**config.mk**
```make
export PLATFORM = asap7
export DESIGN_NAME = riscv_mc_control
export DESIGN_NICKNAME = d
export VERILOG_FILES = /design/src/rtl/riscv_mc_control.sv
export SDC_FILE = /design/constraint.sdc
export NUM_CORES = 1
export LEC_CHECK = 0
export BUFFER_PORTS_ARGS = -buffer_cell BUFx4_ASAP7_75t_R
export CORE_ASPECT_RATIO = 0.8
export CORE_UTILIZATION = 50
export CORNER = BC
export CTS_CLUSTER_SIZE = 8
export DETAILED_ROUTE_END_ITERATION = 6
export PLACE_DENSITY = 0.76
export SKIP_LAST_GASP = 1
export SLEW_MARGIN = 10
export SYNTH_ARGS = -nofsm -noshare
export SYNTH_HDL_FRONTEND = slang
export SYNTH_SLANG_ARGS = --single-unit
```
**constraint.sdc**
```tcl
# times in ps, capacitances in fF
create_clock -name clk -period 582 [get_ports clk]
set_input_delay 29.1 -clock clk [delete_from_list [all_inputs] [get_ports clk]]
set_output_delay 29.1 -clock clk [all_outputs]
set_load 5 [all_outputs]
```
**src/rtl/riscv_mc_control.sv**
```systemverilog
// Multicycle RV32 control FSM: steps each instruction through fetch/decode/execute/memory/writeback and traps on bad encodings.
// Latency: control outputs are combinational from state (BEQ PCWrite also follows Zero); the counters are registered.
// Backpressure: none; the FSM advances every cycle, and TRAP holds until reset.
module riscv_mc_control #(
  parameter int CNT_W = 32
) (
  input  logic             clk,
  input  logic             reset,
  input  logic [6:0]       op,
  input  logic [2:0]       funct3,
  input  logic             funct7b5,
  input  logic             Zero,
  output logic             PCWrite,
  output logic             AdrSrc,
  output logic             MemWrite,
  output logic             IRWrite,
  output logic             RegWrite,
  output logic [1:0]       ResultSrc,
  output logic [1:0]       ALUSrcA,
  output logic [1:0]       ALUSrcB,
  output logic [1:0]       ALUControl,
  output logic [1:0]       ImmSrc,
  output logic [3:0]       state,
  output logic             illegal,
  output logic [CNT_W-1:0] cycle_count,
  output logic [CNT_W-1:0] instret_count
);

  typedef enum logic [3:0] {
    S_FETCH    = 4'd0,
    S_DECODE   = 4'd1,
    S_MEMADR   = 4'd2,
    S_MEMREAD  = 4'd3,
    S_MEMWB    = 4'd4,
    S_MEMWRITE = 4'd5,
    S_EXECR    = 4'd6,
    S_EXECI    = 4'd7,
    S_ALUWB    = 4'd8,
    S_BEQ      = 4'd9,
    S_JAL      = 4'd10,
    S_TRAP     = 4'd11
  } state_t;

  localparam logic [6:0] OP_LW  = 7'b0000011;
  localparam logic [6:0] OP_SW  = 7'b0100011;
  localparam logic [6:0] OP_R   = 7'b0110011;
  localparam logic [6:0] OP_I   = 7'b0010011;
  localparam logic [6:0] OP_BEQ = 7'b1100011;
  localparam logic [6:0] OP_JAL = 7'b1101111;

  localparam logic [1:0] ALU_ADD = 2'b00;
  localparam logic [1:0] ALU_SUB = 2'b01;
  localparam logic [1:0] ALU_AND = 2'b10;
  localparam logic [1:0] ALU_OR  = 2'b11;

  state_t state_q;
  state_t state_d;
  logic   f3_ok;
  logic   retire;

  // Only add/sub, and, or are implemented for R-type and I-type ALU ops.
  assign f3_ok  = (funct3 == 3'b000) || (funct3 == 3'b110) || (funct3 == 3'b111);
  // Every retiring state returns to FETCH on the next edge.
  assign retire = (state_q == S_MEMWB) || (state_q == S_MEMWRITE) ||
                  (state_q == S_ALUWB) || (state_q == S_BEQ);
  assign state  = state_q;

  // State register.
  always_ff @(posedge clk) begin
    if (reset) state_q <= S_FETCH;
    else       state_q <= state_d;
  end

  // Next-state logic.
  always_comb begin
    state_d = state_q;
    case (state_q)
      S_FETCH:  state_d = S_DECODE;
      S_DECODE: begin
        case (op)
          OP_LW, OP_SW: state_d = S_MEMADR;
          OP_R:         state_d = f3_ok ? S_EXECR : S_TRAP;
          OP_I:         state_d = f3_ok ? S_EXECI : S_TRAP;
          OP_BEQ:       state_d = S_BEQ;
          OP_JAL:       state_d = S_JAL;
          default:      state_d = S_TRAP;
        endcase
      end
      S_MEMADR:  state_d = (op == OP_LW) ? S_MEMREAD : S_MEMWRITE;
      S_MEMREAD: state_d = S_MEMWB;
      S_EXECR, S_EXECI, S_JAL: state_d = S_ALUWB;
      S_MEMWB, S_MEMWRITE, S_ALUWB, S_BEQ: state_d = S_FETCH;
      S_TRAP:    state_d = S_TRAP;
      default:   state_d = S_TRAP;
    endcase
  end

  // Output decode; reset forces every enable and select to zero.
  always_comb begin
    PCWrite    = 1'b0;
    AdrSrc     = 1'b0;
    MemWrite   = 1'b0;
    IRWrite    = 1'b0;
    RegWrite   = 1'b0;
    ResultSrc  = 2'b00;
    ALUSrcA    = 2'b00;
    ALUSrcB    = 2'b00;
    ALUControl = ALU_ADD;
    ImmSrc     = 2'b00;
    illegal    = 1'b0;
    if (!reset) begin
      case (op)
        OP_SW:   ImmSrc = 2'b01;
        OP_BEQ:  ImmSrc = 2'b10;
        OP_JAL:  ImmSrc = 2'b11;
        default: ImmSrc = 2'b00;
      endcase
      case (state_q)
        S_FETCH: begin
          IRWrite = 1'b1;
          PCWrite = 1'b1;
          ALUSrcB = 2'b10;
        end
        S_DECODE: begin
          // Branch/jump target lands in ALUOut for BEQ/JAL to use.
          ALUSrcA = 2'b01;
          ALUSrcB = 2'b01;
        end
        S_MEMADR: begin
          ALUSrcA = 2'b10;
          ALUSrcB = 2'b01;
        end
        S_MEMREAD: begin
          AdrSrc    = 1'b1;
          ResultSrc = 2'b10;
        end
        S_MEMWB: begin
          ResultSrc = 2'b01;
          RegWrite  = 1'b1;
        end
        S_MEMWRITE: begin
          AdrSrc    = 1'b1;
          ResultSrc = 2'b10;
          MemWrite  = 1'b1;
        end
        S_EXECR, S_EXECI: begin
          ALUSrcA = 2'b10;
          ALUSrcB = (state_q == S_EXECI) ? 2'b01 : 2'b00;
          case (funct3)
            3'b111:  ALUControl = ALU_AND;
            3'b110:  ALUControl = ALU_OR;
            // funct7b5 selects sub only for register-register ops.
            default: ALUControl = (state_q == S_EXECR && funct7b5) ? ALU_SUB : ALU_ADD;
          endcase
        end
        S_ALUWB: begin
          ResultSrc = 2'b10;
          RegWrite  = 1'b1;
        end
        S_BEQ: begin
          ALUSrcA    = 2'b10;
          ALUControl = ALU_SUB;
          ResultSrc  = 2'b10;
          PCWrite    = Zero;
        end
        S_JAL: begin
          ALUSrcA   = 2'b01;
          ALUSrcB   = 2'b10;
          ResultSrc = 2'b10;
          PCWrite   = 1'b1;
        end
        S_TRAP:  illegal = 1'b1;
        default: illegal = 1'b1;
      endcase
    end
  end

  // Free-running cycle counter and retirement counter, both wrapping.
  always_ff @(posedge clk) begin
    if (reset) begin
      cycle_count   <= '0;
      instret_count <= '0;
    end else begin
      cycle_count <= cycle_count + CNT_W'(1);
      if (retire) instret_count <= instret_count + CNT_W'(1);
    end
  end

endmodule
```
**asap7_excerpts/config.mk**
```make
# Excerpt of asap7/config.mk
# The design's config.mk overrides what is set with ?=.
export DONT_USE_CELLS          = *x1p*_ASAP7* *xp*_ASAP7*
export DONT_USE_CELLS          += SDF* ICG*
export IO_PLACER_H             ?= M4
export IO_PLACER_V             ?= M5
export MIN_ROUTING_LAYER       ?= M2
export MIN_CLK_ROUTING_LAYER   ?= M4
export MAX_ROUTING_LAYER       ?= M7
```
**asap7_excerpts/tech.lef**
```lef
# Excerpt of asap7/lef/asap7_tech_1x_201209.lef
LAYER M1
  TYPE ROUTING ;
  DIRECTION VERTICAL ;
  PITCH 0.036 ;
  WIDTH 0.018 ;
END M1
LAYER M2
  TYPE ROUTING ;
  DIRECTION HORIZONTAL ;
  WIDTH 0.018 ;
  PITCH 0.045 0.036 ;
END M2
LAYER M3
  TYPE ROUTING ;
  DIRECTION VERTICAL ;
  PITCH 0.036 ;
  WIDTH 0.018 ;
END M3
LAYER M4
  TYPE ROUTING ;
  DIRECTION HORIZONTAL ;
  PITCH 0.048 ;
  WIDTH 0.024 ;
END M4
LAYER M5
  TYPE ROUTING ;
  DIRECTION VERTICAL ;
  PITCH 0.048 ;
  WIDTH 0.024 ;
END M5
LAYER M6
  TYPE ROUTING ;
  DIRECTION HORIZONTAL ;
  PITCH 0.064 ;
  WIDTH 0.032 ;
END M6
LAYER M7
  TYPE ROUTING ;
  DIRECTION VERTICAL ;
  PITCH 0.064 ;
  WIDTH 0.032 ;
  TYPE ROUTING ;
  DIRECTION VERTICAL ;
END M7
# Excerpt of asap7/lef/asap7sc7p5t_28_R_1x_220121a.lef
SITE asap7sc7p5t
  CLASS CORE ;
  SIZE 0.054 BY 0.270 ;
END asap7sc7p5t
```
**asap7_excerpts/setRC.tcl**
```tcl
# Excerpt of asap7/setRC.tcl
# kohm/um and fF/um, for estimates until the routed wires are extracted.
set_layer_rc -layer M2 -resistance 4.62311E-02 -capacitance 1.84542E-01
set_layer_rc -layer M3 -resistance 3.63251E-02 -capacitance 1.53955E-01
set_layer_rc -layer M4 -resistance 2.03083E-02 -capacitance 1.89434E-01
set_layer_rc -layer M5 -resistance 1.93005E-02 -capacitance 1.71593E-01
set_layer_rc -layer M6 -resistance 1.18619E-02 -capacitance 1.76146E-01
set_layer_rc -layer M7 -resistance 1.25311E-02 -capacitance 1.47030E-01
set_wire_rc -signal -resistance 3.23151E-02 -capacitance 1.73323E-01
set_wire_rc -clock -resistance 5.13971E-02 -capacitance 1.44549E-01
```
**asap7_excerpts/cells.lib**
```liberty
/* Excerpt of the cell library that the flow read, with its values unchanged. Cells: for some kinds
   of gate, the type with the most total area after synthesis of run 1. Some cells of the worst
   setup path after layout of run 1 are included. Some of that path's arcs have their delay table,
   with only the index points near the path's slews and loads. Of an arc's conditions, only those
   that set its delay on the path are kept. Units and nominal conditions, the same in each file, are
   given once. Everything else is left out. */
/* asap7/lib/NLDM/asap7sc7p5t_AO_RVT_FF_nldm_211120.lib.gz */
library (asap7sc7p5t_AO_RVT_FF_nldm_211120) {
  delay_model : table_lookup;
  capacitive_load_unit (1,ff);
  leakage_power_unit : "1pW";
  time_unit : "1ps";
  voltage_unit : "1V";
  nom_temperature : 0;
  nom_voltage : 0.77;
  operating_conditions (PVT_0P77V_0C) {
    process : 1;
    temperature : 0;
    voltage : 0.77;
  }
  lu_table_template (delay_template_7x7_x1) {
    variable_1 : input_net_transition;
    variable_2 : total_output_net_capacitance;
  }
  cell (AO21x1_ASAP7_75t_R) {
    area : 0.08748;
    pin (Y) {
      direction : output;
      function : "(A1 * A2) + (B)";
      timing () {
        related_pin : "B";
        timing_sense : positive_unate;
        timing_type : combinational;
        when : "(!A1 * A2)";
        cell_fall (delay_template_7x7_x1) {
          index_1 ("10, 20");
          index_2 ("0.72, 1.44");
          values ( \
            "16.1007, 18.2854", \
            "18.1893, 20.3957" \
          );
        }
      }
    }
    pin (A1) {
      direction : input;
      capacitance : 0.620008;
      rise_capacitance : 0.620008;
      fall_capacitance : 0.611597;
    }
    pin (A2) {
      direction : input;
      capacitance : 0.634173;
      rise_capacitance : 0.634173;
      fall_capacitance : 0.634001;
    }
    pin (B) {
      direction : input;
      capacitance : 0.634463;
      rise_capacitance : 0.626818;
      fall_capacitance : 0.634463;
    }
  }
}
/* asap7/lib/NLDM/asap7sc7p5t_INVBUF_RVT_FF_nldm_220122.lib.gz */
library (asap7sc7p5t_INVBUF_RVT_FF_nldm_211120) {
  lu_table_template (delay_template_7x7_x1) {
    variable_1 : input_net_transition;
    variable_2 : total_output_net_capacitance;
  }
  cell (BUFx4_ASAP7_75t_R) {
    area : 0.10206;
    pin (Y) {
      direction : output;
      function : "A";
      timing () {
        related_pin : "A";
        timing_sense : positive_unate;
        timing_type : combinational;
        cell_fall (delay_template_7x7_x1) {
          index_1 ("5, 10");
          index_2 ("2.88, 5.76");
          values ( \
            "18.9473, 21.5124", \
            "20.4529, 23.065" \
          );
        }
      }
    }
    pin (A) {
      direction : input;
      capacitance : 0.581966;
      rise_capacitance : 0.581966;
      fall_capacitance : 0.581489;
    }
  }
  cell (INVx1_ASAP7_75t_R) {
    area : 0.04374;
    leakage_power () {
      value : 32.6162;
    }
    pin (Y) {
      direction : output;
      function : "!A";
      timing () {
        related_pin : "A";
        timing_sense : negative_unate;
        timing_type : combinational;
        cell_fall (delay_template_7x7_x1) {
          index_1 ("10, 20");
          index_2 ("11.52, 23.04, 46.08");
          values ( \
            "31.2557, 57.8164, 110.967", \
            "34.4354, 61.0358, 114.182" \
          );
        }
      }
    }
    pin (A) {
      direction : input;
      capacitance : 0.683716;
      rise_capacitance : 0.683678;
      fall_capacitance : 0.683716;
    }
  }
}
/* asap7/lib/NLDM/asap7sc7p5t_OA_RVT_FF_nldm_211120.lib.gz */
library (asap7sc7p5t_OA_RVT_FF_nldm_211120) {
  lu_table_template (delay_template_7x7_x1) {
    variable_1 : input_net_transition;
    variable_2 : total_output_net_capacitance;
  }
  cell (OA211x2_ASAP7_75t_R) {
    area : 0.11664;
    pin (Y) {
      direction : output;
      function : "(A1 * B * C) + (A2 * B * C)";
      timing () {
        related_pin : "B";
        timing_sense : positive_unate;
        timing_type : combinational;
        when : "(A1 * A2 * C)";
        cell_fall (delay_template_7x7_x1) {
          index_1 ("5, 10, 20, 40, 80, 160, 320");
          index_2 ("1.44, 2.88");
          values ( \
            "25.5709, 28.4498", \
            "27.1545, 30.0301", \
            "30.2822, 33.1619", \
            "37.2423, 40.0897", \
            "48.6831, 51.7503", \
            "65.2794, 68.6959", \
            "90.0987, 93.9446" \
          );
        }
      }
    }
    pin (A1) {
      direction : input;
      capacitance : 0.541166;
      rise_capacitance : 0.536639;
      fall_capacitance : 0.541166;
    }
    pin (A2) {
      direction : input;
      capacitance : 0.570419;
      rise_capacitance : 0.570067;
      fall_capacitance : 0.570419;
    }
    pin (B) {
      direction : input;
      capacitance : 0.437017;
      rise_capacitance : 0.437017;
      fall_capacitance : 0.430291;
    }
    pin (C) {
      direction : input;
      capacitance : 0.447261;
      rise_capacitance : 0.447261;
      fall_capacitance : 0.439142;
    }
  }
}
/* asap7/lib/NLDM/asap7sc7p5t_SIMPLE_RVT_FF_nldm_211120.lib.gz */
library (asap7sc7p5t_SIMPLE_RVT_FF_nldm_250407) {
  cell (AND3x1_ASAP7_75t_R) {
    area : 0.08748;
    cell_leakage_power : 64.4823;
    leakage_power () {
      value : 64.4823;
    }
    pin (Y) {
      direction : output;
      function : "(A * B * C)";
    }
    pin (A) {
      direction : input;
      capacitance : 0.653322;
      rise_capacitance : 0.652422;
      fall_capacitance : 0.653322;
    }
    pin (B) {
      direction : input;
      capacitance : 0.612447;
      rise_capacitance : 0.612447;
      fall_capacitance : 0.601276;
    }
    pin (C) {
      direction : input;
      capacitance : 0.645417;
      rise_capacitance : 0.645417;
      fall_capacitance : 0.633478;
    }
  }
  cell (XNOR2x2_ASAP7_75t_R) {
    area : 0.16038;
    cell_leakage_power : 154.365;
    leakage_power () {
      value : 154.365;
    }
    pin (Y) {
      direction : output;
      function : "(A * B) + (!A * !B)";
    }
    pin (A) {
      direction : input;
      capacitance : 1.08224;
      rise_capacitance : 1.07583;
      fall_capacitance : 1.08224;
    }
    pin (B) {
      direction : input;
      capacitance : 1.01434;
      rise_capacitance : 1.01434;
      fall_capacitance : 0.918217;
    }
  }
}
/* asap7/lib/NLDM/asap7sc7p5t_SEQ_RVT_FF_nldm_220123.lib */
library (asap7sc7p5t_SEQ_RVT_FF_nldm_220123) {
  cell (DFFHQNx1_ASAP7_75t_R) {
    area : 0.2916;
    leakage_power () {
      value : 150.698;
    }
    pin (QN) {
      direction : output;
      function : "IQN";
    }
    pin (CLK) {
      direction : input;
      capacitance : 0.52201;
      rise_capacitance : 0.517449;
      fall_capacitance : 0.52201;
    }
    pin (D) {
      direction : input;
      capacitance : 0.62135;
      rise_capacitance : 0.62135;
      fall_capacitance : 0.619256;
    }
    ff (IQN,IQNN) {
      clocked_on : "CLK";
      next_state : "!D";
    }
  }
}
```
### Word-level counts from Yosys, hierarchy flattened

Cells that the tools add are included.

* register bits after elaboration: 68
* input port bits: 14
* logic and storage cells: 73

* add/subtract/negate cells: 2
* eq/ne operators: 18
* multiplexer cells: 30
* reduce and logical (&&, ||, !) cells: 20

Operators by type and width (count)
* 32-bit by 1-bit adder with 32-bit output, second input constant: 2
* 4-bit one-hot mux with 6 select lines: 1
* 4-bit one-hot mux with 5 select lines: 1
* 4-bit by 3-bit == test with 1-bit output, second input constant: 4
* 2-bit one-hot mux with 2 select lines: 4
* 7-bit by 6-bit == test with 1-bit output, second input constant: 2
* 7-bit == test, second input constant: 2
* 2-bit OR reduction: 7
* 1-bit two-way mux: 13
* 4-bit == test, second input constant: 3
* 2-bit one-hot mux with 3 select lines: 2
* 11-bit OR reduction: 1
* 2-bit two-way mux: 5
* 4-bit by 2-bit == test with 1-bit output, second input constant: 2
* 4-bit two-way mux: 2
* 4-bit OR reduction: 2
* 7-bit by 2-bit == test with 1-bit output, second input constant: 1
* 7-bit by 5-bit == test with 1-bit output, second input constant: 1
* 3-bit == test, second input constant: 2
* 1-bit logical OR: 5
* 5-bit OR reduction: 1
* 4-bit by 1-bit == test with 1-bit output, second input constant: 1
* 4-bit logical NOT: 1
* 3-bit logical NOT: 1
* 4 further kinds: 4

### Depth between registers and ports, before layout

Gate-level depths: netlist of run 1.

* depth after elaboration: 6
* gate-level depth with buffers: 7
* gate-level depth less buffers: 5

### Worst setup path before layout of run 1

Ideal clock, no wire load.

* path kind: flip-flop to flip-flop
* from: register instret_count[1]
* to: register instret_count[22]
* arrival: 202.2 ps
* path slack: 364.7 ps
* cell stages (with the launch flop): 7
* buffers on the path: 1
* clock period less this slack: 217.3 ps
* cell sequence: DFFHQNx1 > OR4x1 > OR5x1 > BUFx3 > OR5x1 > XNOR2x1 > AND2x2

* cells in the longest elaborated chain, start to end: 1

Ends and longest elaborated chain
* start: declaration: RTL line 26 `output logic [CNT_W-1:0] instret_count`
* start signal: assignment: RTL line 185 `if (retire) instret_count <= instret_count + CNT_W'(1);`
* 32-bit by 1-bit adder with 32-bit output: RTL line 185

No other way between the ends.
A chain may end at the register's enable or synchronous reset.

### Worst setup path after layout of run 1

* from: input reset
* to: output PCWrite

* cells in the longest elaborated chain, start to end: 1

Ends and longest elaborated chain
* start: declaration: RTL line 8 `input logic reset,`
* 1-bit two-way mux: RTL line 111 `if (!reset) begin`
* end: declaration: RTL line 13 `output logic PCWrite,`

No other way between the ends.

### Cells and area after synthesis of run 1, for the excerpt's cell types

Instances and area
* DFFHQNx1: count 68, area 19.829 um^2
* XNOR2x2: count 22, area 3.528 um^2
* AND3x1: count 38, area 3.324 um^2
* INVx1: count 75, area 3.280 um^2
* OA211x2: count 9, area 1.050 um^2
* AO21x1: count 6, area 0.525 um^2
* other types (22): count 244, area 23.853 um^2
* all cells: count 462, area 55.389 um^2

### Cell delays on the worst setup path of the routed design of run 1

Extracted parasitics: loads include the wires, and delays are computed at the effective capacitance, not at the whole load.

* path kind: input port to output port
* input arrival: 29.1 ps

Arcs
* BUFx2: arc A->Y, edges rise->rise, wire delay to the input 0.0 ps, input slew 0.1 ps, output load 1.03 fF, arc delay 10.7 ps, arrival at the output 39.8 ps
* BUFx4: arc A->Y, edges rise->rise, wire delay to the input 0.1 ps, input slew 6.3 ps, output load 7.84 fF, arc delay 22.2 ps, arrival at the output 62.1 ps
* INVx1: arc A->Y, edges rise->fall, wire delay to the input 1.3 ps, input slew 18.2 ps, output load 33.32 fF, arc delay 80.2 ps, arrival at the output 143.5 ps
* OA211x2: arc B->Y, edges fall->fall, wire delay to the input 3.8 ps, input slew 180.1 ps, output load 0.50 fF, arc delay 66.1 ps, arrival at the output 213.4 ps
* OA211x2: arc B->Y, edges fall->fall, wire delay to the input 0.0 ps, input slew 13.8 ps, output load 1.54 fF, arc delay 28.5 ps, arrival at the output 242.0 ps
* AO21x1: arc B->Y, edges fall->fall, wire delay to the input 0.1 ps, input slew 12.3 ps, output load 0.79 fF, arc delay 16.8 ps, arrival at the output 258.8 ps
* BUFx4: arc A->Y, edges fall->fall, wire delay to the input 0.1 ps, input slew 7.5 ps, output load 5.25 fF, arc delay 21.7 ps, arrival at the output 280.5 ps

* arrival: 280.9 ps
* data required time: 552.9 ps
* path slack: 272.0 ps

==> flow_summary.ini, run 1 <==
[routing]
drc_errors = 0
drt-total-wl_um = 1110
wire_per_inst_um = 1.79
vias = 4247
drt-pass1-iter-count = 4
ant_nets = 0
drt_iter0_drc = 102
dr_wl_m3_um = 502
drt-m2-wl_um = 433
via_per_inst = 6.85
wl_m4_um = 139

[sta]
worstMarginPinSlew_ps = 215
rsz0062_at_grt = no
fmax_mhz = 3230
slew_viol_final = 0
layout_setup_ws_ps = 272
fin_skew_ps = 3.62
finalCritPeriodShare_pct = 53.3
min_period_ps = 310
setup_viol = 0
hold_viol_final = 0
relSlewSlack_pct = 32.7
fin_setup_tns_ps = 0

[run]
cap_violations = 0

[layout]
finalNonFillerCells = 620
nNetsFinal = 562
syn_to_final_growth_pct = 21.0
drive_gt1_share_pct = 37.7
multiInputGateArea_um2 = 30.4
fillerInstances = 609
final_common_cell = BUFx4
antenna_cells = 0
seq_area_um2 = 19.8
mostFrequentLayoutCells = 106 x BUFx4, 75 x INVx1, 68 x DFFHQNx1, 38 x AND3x1, 35 x OR3x1
fin_util_pct = 62.3

[synthesis]
synth_top_area_share_pct = 35.8
ys_top_cells_by_area = DFFHQNx1 36%, XNOR2x2 6.4%, AND3x1 6.0%
avgSynthCellArea_um2 = 0.120
yosysSeqAreaShare_pct = 35.8
synth_seq_cells = 68
yosys.area.top_type = DFFHQNx1
synth_area_um2 = 55.4
syn_inst = 462
syn-num-nets = 476
yosysUniqueCellTypes = 28
yosysWarningCount = 1

[placement]
dp_hpwl_um = 849
pre_cts_ws_ps = 285
finalWeightedCongestion = 0.541
placed_cells = 604
io_buffer_count = 97

[pwr]
p_leak_nw = 44.6
irDropWorstVdd_mv = 1.59
power_density_mw_per_mm2 = 5740

[cts]
clock_sinks = 68
path_clk_slew_ps = 17
htreeDepth = 3
cts-root-buf = BUFx4
cts_resized = 0
tritoncts = done
insertion_delay_ps = 47
numCtsBuffers = 9
cts_setup_buffers = 0
clk_path_buf_depth = 2

[floorplan]
coreArea_um2 = 108
pin_count = 98
rows = 34
dieWidth_um = 13.8
die_h_um = 11.4
initial_core_util_pct = 51.5
die-area_um2 = 157

[global_route]
grt_overflow = 0
grt_pass1_vias = 4074
grt_usage_pct = 8.68
grt_max_degree = 46
grt_pass1_wl_um = 1850

[critical_path]
crit_slowest_cell = INVx1
cpLargestDelayFamily = buffers and inverters
critPathKind = primary input to output pin
cp_cell_sequence = BUFx2 > BUFx4 > INVx1 > OA211x2 > OA211x2 > AO21x1 > BUFx4
max_stage_delay_ps = 80
cp.arrival_ps = 281
cp-end-kind = output pin
critPathBufInv = 4
critPathLaunchType = primary input
cp.required_ps = 553
path_max_fanout = 45

[hold_path]
hold_class = primary input to register

[run_status]
status = complete, no violations
through the flow:
step                power (W)  instance area, µm²  hold slack (ps)
floorplan            0.000259                55.4             37.0
global placement     0.000278                65.5             38.7
detailed placement   0.000278                65.5             38.8
CTS                  0.000386                67.0             7.51
global route         0.000394                67.0             8.64
finish               0.000384                67.0             9.90
worst paths after layout:
path / start / endpoint / slack, ps / depth (start not counted)
worst max register to register: cycle_count[4]$_SDFF_PP0_ / cycle_count[23]$_SDFF_PP0_ / 329 / 5
worst min register to register: cycle_count[30]$_SDFF_PP0_ / cycle_count[30]$_SDFF_PP0_ / 39 / 1
worst min-delay path: reset / state[1]$_SDFF_PP0_ / 10 / 3
worst max-delay path: reset / PCWrite / 272 / 7
cells by family after synthesis:
family	count (synthesis)	synth area share [%]
flops	68	35.8
xor+xnor	27	7.90
compound gates	47	9.90
fa+ha+maj	1	0.237
buf+inv	99	9.24
simple gates	220	36.9
worst min-delay path, stage by stage:
cell	delay, ps
BUFx2	10
BUFx4	21
AOI21x1	7
cell usage after synthesis:
master     n
INVx1     75
DFFHQNx1  68
AND3x1    38
OR3x1     35
AND2x2    32
OR4x1     31
NAND2x1   24
XNOR2x2   22
BUFx2     20
OR2x2     16
OR5x1     16
OAI21x1   15
NOR2x1    14
AND4x1     9
OA211x2    9
OA21x2     8
AO21x1     6
AOI21x1    6
BUFx3      3
XNOR2x1    3
AND3x2     2
AND5x1     2
AO31x2     2
XOR2x2     2
AOI211x1   1
BUFx4f     1
MAJx2      1
NOR3x1     1
metal layers:
metal | share of wire [%] | vias to the layer above | global-route usage [%]
M1 | - | 1727 | -
M2 | 39 | 2218 | 19.6
M3 | 45 | 253 | 16.0
M4 | 13 | 49 | 4.43
M5 | 3.0 | 0 | 2.61
M6 | 0 | 0 | 0
M7 | 0 | - | 0
timing repair:
action / 4_1_cts / 5_1_grt
setup endpoints to repair: 0 / 0
endpoints found under the hold margin: 3 / 0
hold buffers: 1 / 0
area by class of cell:
cell class,count,share of cell area [%]
clock buffer,9,1.37
clock inverter,6,0.740
inverter,75,4.90
multi-input combinational,295,45.4
sequential,68,29.6
tap,68,2.96
timing repair buffer,99,15.0
where the power goes:
group / switching (W) / internal, W / total [W]
clock network: 0.0000695 / 0.0000433 / 0.000113
registers: 0.00000829 / 0.000181 / 0.000190
logic: 0.0000438 / 0.0000382 / 0.0000821
sequential cells by signal, summed over array words and instances (netlist names):
signal         count
cycle_count       32
instret_count     32
state              4
Note: power is estimated with default switching activity, not from simulation.
==> run 2, diff against run 1 <==
PLACE_DENSITY = 0.78   (was 0.76)
clock period = 280 ps   (was 582 ps; I/O delays follow)
==> run 2 against run 1 <==
Register-to-register slack got worse by 280 ps; utilization grew 1.3 points; clock-buffer cell count up 5; combinational power rose by 120%; global-route usage hardly changed; clock power rose to 3.0 times the previous value; total power up 140%; sequential share of layout area fell by 0.62 points.
==> flow_summary.ini, run 2 (synthesized netlist as in run 1, its figures left out) <==
[cts]
numCtsBuffers = 9
htreeDepth = 3
insertion_delay_ps = 46
cts_resized = 0
clock_sinks = 68
path_clk_slew_ps = 17
clk_path_buf_depth = 2
cts-root-buf = BUFx4
tritoncts = done

[pwr]
irDropWorstVdd_mv = 3.90
combPwrFrac_pct = 20.1
p_switching_w = 0.000243
p_leak_nw = 46.3
power.share.clock_pct = 37.5
switching_share_pct = 26.5
seqPwrFrac_pct = 42.4
internal-power_w = 0.000671
power_density_mw_per_mm2 = 13400

[sta]
fin_skew_ps = 2.69
worstMarginPinSlew_ps = 79.1
slew_viol_final = 0
hold_viol_final = 0
rsz0062_at_grt = no
min_period_ps = 245
fmax_mhz = 4090
finalCritPeriodShare_pct = 87.4
setup_viol = 0
fin_setup_tns_ps = 0
relSlewSlack_pct = 75.3

[floorplan]
pin_count = 98
dieWidth_um = 13.8
initial_core_util_pct = 51.5
die-area_um2 = 157
rows = 34
die_h_um = 11.4
coreArea_um2 = 108

[layout]
finalNonFillerCells = 626
drive_gt1_share_pct = 38.4
nNetsFinal = 568
antenna_cells = 0
syn_to_final_growth_pct = 23.6
final_common_cell = BUFx4
mostFrequentLayoutCells = 106 x BUFx4, 75 x INVx1, 68 x DFFHQNx1, 38 x AND3x1, 35 x OR3x1

[routing]
drt-pass1-iter-count = 4
drc_errors = 0
drt-total-wl_um = 1110
ant_nets = 0
wire_per_inst_um = 1.77
vias = 4331
drt_iter0_drc = 148
via_per_inst = 6.92

[global_route]
grt_pass1_vias = 3980
grt_pass1_wl_um = 1840
grt_overflow = 0
grt_usage_pct = 8.66
grt_max_degree = 74

[placement]
finalWeightedCongestion = 0.540
placed_cells = 609
dp_hpwl_um = 830
io_buffer_count = 97

[critical_path]
reg2reg_slack_ps = 47
cp.arrival_ps = 231
cp.required_ps = 266
cp-end-kind = output pin
critPathLaunchType = register
critPathKind = register to output pin
path_max_fanout = 11

[run_status]
status = complete, no violations

[hold_path]
hold_class = primary input to register

[run]
cap_violations = 0
## run 2: cell count changes in the layout (fill, tap and decap cells not counted), moves of 2 or more
cell | previous run | this run
BUFx24 | 0 | 2
BUFx3 | 1 | 5
INVx3 | 4 | 1
INVx5 | 2 | 0
BUFx2 | 1 | 3
## run 2: routing by layer
layer,vias to the layer above,wire length [µm],track usage [%]
M3,275,484,15.1
M4,49,129,4.23
M1,1739,-,-
M7,-,0,0
M5,0,36,2.74
M6,0,0,0
M2,2268,455,20.7
## run 2: final cells by class
type                            instances  area, µm²
Fill cell                             592       39.1
Multi-Input combinational cell        295       30.4
Sequential cell                        68       19.8
Timing Repair Buffer                  105       10.6
Inverter                               75       3.28
Clock buffer                           14       2.22
Tap cell                               68       1.98
Clock inverter                          1     0.0729
## run 2: final timing paths
| kind | from | end | cells after the start |
|---|---|---|---|
| setup / recovery | state[0]$_SDFF_PP0_ | ALUControl[0] | 5 |
| hold / removal | op[5] | state[1]$_SDFF_PP0_ | 4 |
| setup reg to reg | instret_count[1]$_SDFFE_PP0P_ | instret_count[24]$_SDFFE_PP0P_ | 5 |
| hold reg to reg | cycle_count[30]$_SDFF_PP0_ | cycle_count[30]$_SDFF_PP0_ | 1 |
## run 2: critical path: stages, from the launching register on
cell	delay (ps)
DFFHQNx1	62
INVx1	34
AND2x2	23
AND3x1	23
OA21x2	19
BUFx4	21
## run 2: per-stage QoR
step / hold slack, ps / area (µm²) / util, % / power, W / worst slack [ps]
floorplan: 27.7 / 55.4 / - / 0.000537 / 62.7
global placement: 31.7 / 66.0 / 61.4 / 0.000583 / 50.9
CTS: 4.68 / 68.5 / 63.6 / 0.000918 / 36.3
detailed placement: 32.0 / 66.0 / 61.4 / 0.000584 / 46.8
global route: 3.85 / 68.5 / 63.6 / 0.000936 / 27.1
finish: 6.24 / 68.5 / 63.6 / 0.000914 / 35.4
## run 2: power groups by stage
stage          clock, W  sequential, W  combinational, W
2_1_floorplan         0       0.000396          0.000141
3_3_place_gp          0       0.000401          0.000182
3_5_place_dp          0       0.000401          0.000183
4_1_cts        0.000347       0.000388          0.000184
5_1_grt        0.000358       0.000388          0.000190
6_report       0.000343       0.000388          0.000184
## run 2: what timing repair did
item,CTS,global route
hold buffers,2,0
hold endpoints to repair,3,0
setup buffers,0,0
==> run 3, diff against run 2 <==
SETUP_SLACK_MARGIN = 50.0   (was unset)
==> run 3 against run 2 <==
Maximum frequency increased by 9.1%; critical path depth unchanged; hold slack improved by 0.39 ps; die area unchanged; final area increased by 0.79%; highest routed layer unchanged; combinational power increased by 7%.
==> flow_summary.ini, run 3 (synthesized netlist as in run 1, its figures left out) <==
[cts]
clk_path_buf_depth = 2
numCtsBuffers = 9
insertion_delay_ps = 46
tritoncts = done
path_clk_slew_ps = 17
htreeDepth = 3
cts-root-buf = BUFx4
clock_sinks = 68

[critical_path]
critPathLaunchType = register
critPathBufInv = 0
reg2reg_slack_ps = 56
reg2reg_to = cycle_count[23]$_SDFF_PP0_
r2r-start = cycle_count[4]$_SDFF_PP0_
cp.arrival_ps = 260
max_stage_delay_ps = 48
cpLargestDelayFamily = simple AND/OR/NAND/NOR gates
critPathKind = register to register
rr_worst_depth = 5
startpoint = cycle_count[4]$_SDFF_PP0_
path_max_fanout = 7
crit_slowest_cell = OR5x1
cp_cell_sequence = OR5x1 > OR3x2 > OR4x2 > OR3x1 > AOI211x1
cp.required_ps = 316
cp-end-kind = register
cp_num_cells = 5
endpoint = cycle_count[23]$_SDFF_PP0_

[pwr]
p_leak_nw = 47.1
power_density_mw_per_mm2 = 13400
irDropWorstVdd_mv = 3.91

[layout]
fillerInstances = 595
finalNonFillerCells = 630
multiInputGateArea_um2 = 30.6
seq_area_um2 = 19.8
syn_to_final_growth_pct = 24.6
mostFrequentLayoutCells = 106 x BUFx4, 73 x INVx1, 67 x DFFHQNx1, 38 x AND3x1, 34 x OR3x1
nNetsFinal = 572
final_common_cell = BUFx4
drive_gt1_share_pct = 40.0
antenna_cells = 0

[global_route]
m2_usage_pct = 20.7
use_m3_pct = 15.1
grt_usage_pct = 8.66
grt_pass1_wl_um = 1840
grt_max_degree = 74
busiest_layer = M2
grt_pass1_vias = 3980
grt_overflow = 0
grtUsagem4_pct = 4.23

[placement]
dp_hpwl_um = 830
io_buffer_count = 97
placed_cells = 609
finalWeightedCongestion = 0.540

[sta]
min_period_ps = 224
hold_viol_final = 0
slew_viol_final = 0
rsz0062_at_grt = no
relSlewSlack_pct = 73.1
worstMarginPinSlew_ps = 85.9
finalCritPeriodShare_pct = 80.1
setup_viol = 0
fin_skew_ps = 2.46
fmax_mhz = 4460
fin_setup_tns_ps = 0

[routing]
via_per_inst = 6.82
drt_iter0_drc = 199
wl_m4_um = 128
drt-m2-wl_um = 453
drt-total-wl_um = 1110
drc_errors = 0
wire_per_inst_um = 1.76
ant_nets = 0
vias = 4299
drt-pass1-iter-count = 4
dr_wl_m3_um = 487

[floorplan]
dieWidth_um = 13.8
rows = 34
pin_count = 98
die_h_um = 11.4
die-area_um2 = 157
initial_core_util_pct = 51.5
coreArea_um2 = 108

[run]
cap_violations = 0

[hold_path]
hold_class = primary input to register
holdCritStartpoint = op[5]

[run_status]
status = complete, no violations
## run 3: cell types whose count changed in the layout (fill, tap and decap cells not counted)
cell      before  now
BUFx3          5    9
DFFHQNx1      68   67
DFFHQNx2       0    1
INVx1         75   73
INVx2          0    2
OR2x2         16   15
OR2x6          0    1
OR3x1         35   34
OR3x2          0    1
OR4x1         31   29
OR4x2          0    2
OR5x1         16   15
OR5x2          0    1
## run 3: where the power goes
group,switching (W),internal (W),leakage (nW)
Sequential,0.00000863,0.000378,11.2
Clock,0.000133,0.000210,2.01
Combinational,0.000104,0.0000927,33.9
## run 3: how the worst min path moves through the flow
stage               slack (ps)  depth (start not counted)                  end
floorplan                   28                          2  state[1]$_SDFF_PP0_
global placement            32                          2  state[1]$_SDFF_PP0_
detailed placement          32                          2  state[1]$_SDFF_PP0_
CTS                          5                          4  state[1]$_SDFF_PP0_
global route                 4                          3  state[2]$_SDFF_PP0_
finish                       7                          4  state[1]$_SDFF_PP0_
## run 3: layer usage
metal / vias to the layer above / part of all wire, %
M1: 1747 / -
M4: 50 / 12
M3: 265 / 44
M2: 2237 / 41
M6: 0 / 0
M7: - / 0
M5: 0 / 3.3
## run 3: what timing repair did
item                                    CTS  global route
endpoints found under the hold margin     3             0
setup buffers                             0             4
hold buffers                              2             0
gates resized for setup                   5             3
endpoints found under the setup margin    6             9
## run 3: area by class of cell
| class | instances | share of cell area (%) |
|---|---|---|
| clock buffer | 14 | 3.21 |
| clock inverter | 1 | 0.106 |
| inverter | 75 | 4.80 |
| multi-input combinational | 295 | 44.3 |
| sequential | 68 | 28.8 |
| tap | 68 | 2.87 |
| timing repair buffer | 109 | 15.9 |
## run 3: worst register-to-register path: stages (launching register included)
cell      delay (ps)
DFFHQNx1          45
OR5x1             48
OR3x2             38
OR4x2             44
OR3x1             28
AOI211x1          11
## run 3: per-stage QoR
| stage | utilization (%) | hold slack (ps) | cell area [µm²] | setup slack [ps] | total power (W) |
|---|---|---|---|---|---|
| floorplan | - | 27.7 | 55.4 | 62.7 | 0.000537 |
| CTS | 63.7 | 4.68 | 68.5 | 53.0 | 0.000919 |
| detailed placement | 61.4 | 32.0 | 66.0 | 46.8 | 0.000584 |
| global route | 64.1 | 4.07 | 69.0 | 50.6 | 0.000948 |
| global placement | 61.4 | 31.7 | 66.0 | 50.9 | 0.000583 |
| finish | 64.1 | 6.63 | 69.0 | 55.8 | 0.000926 |
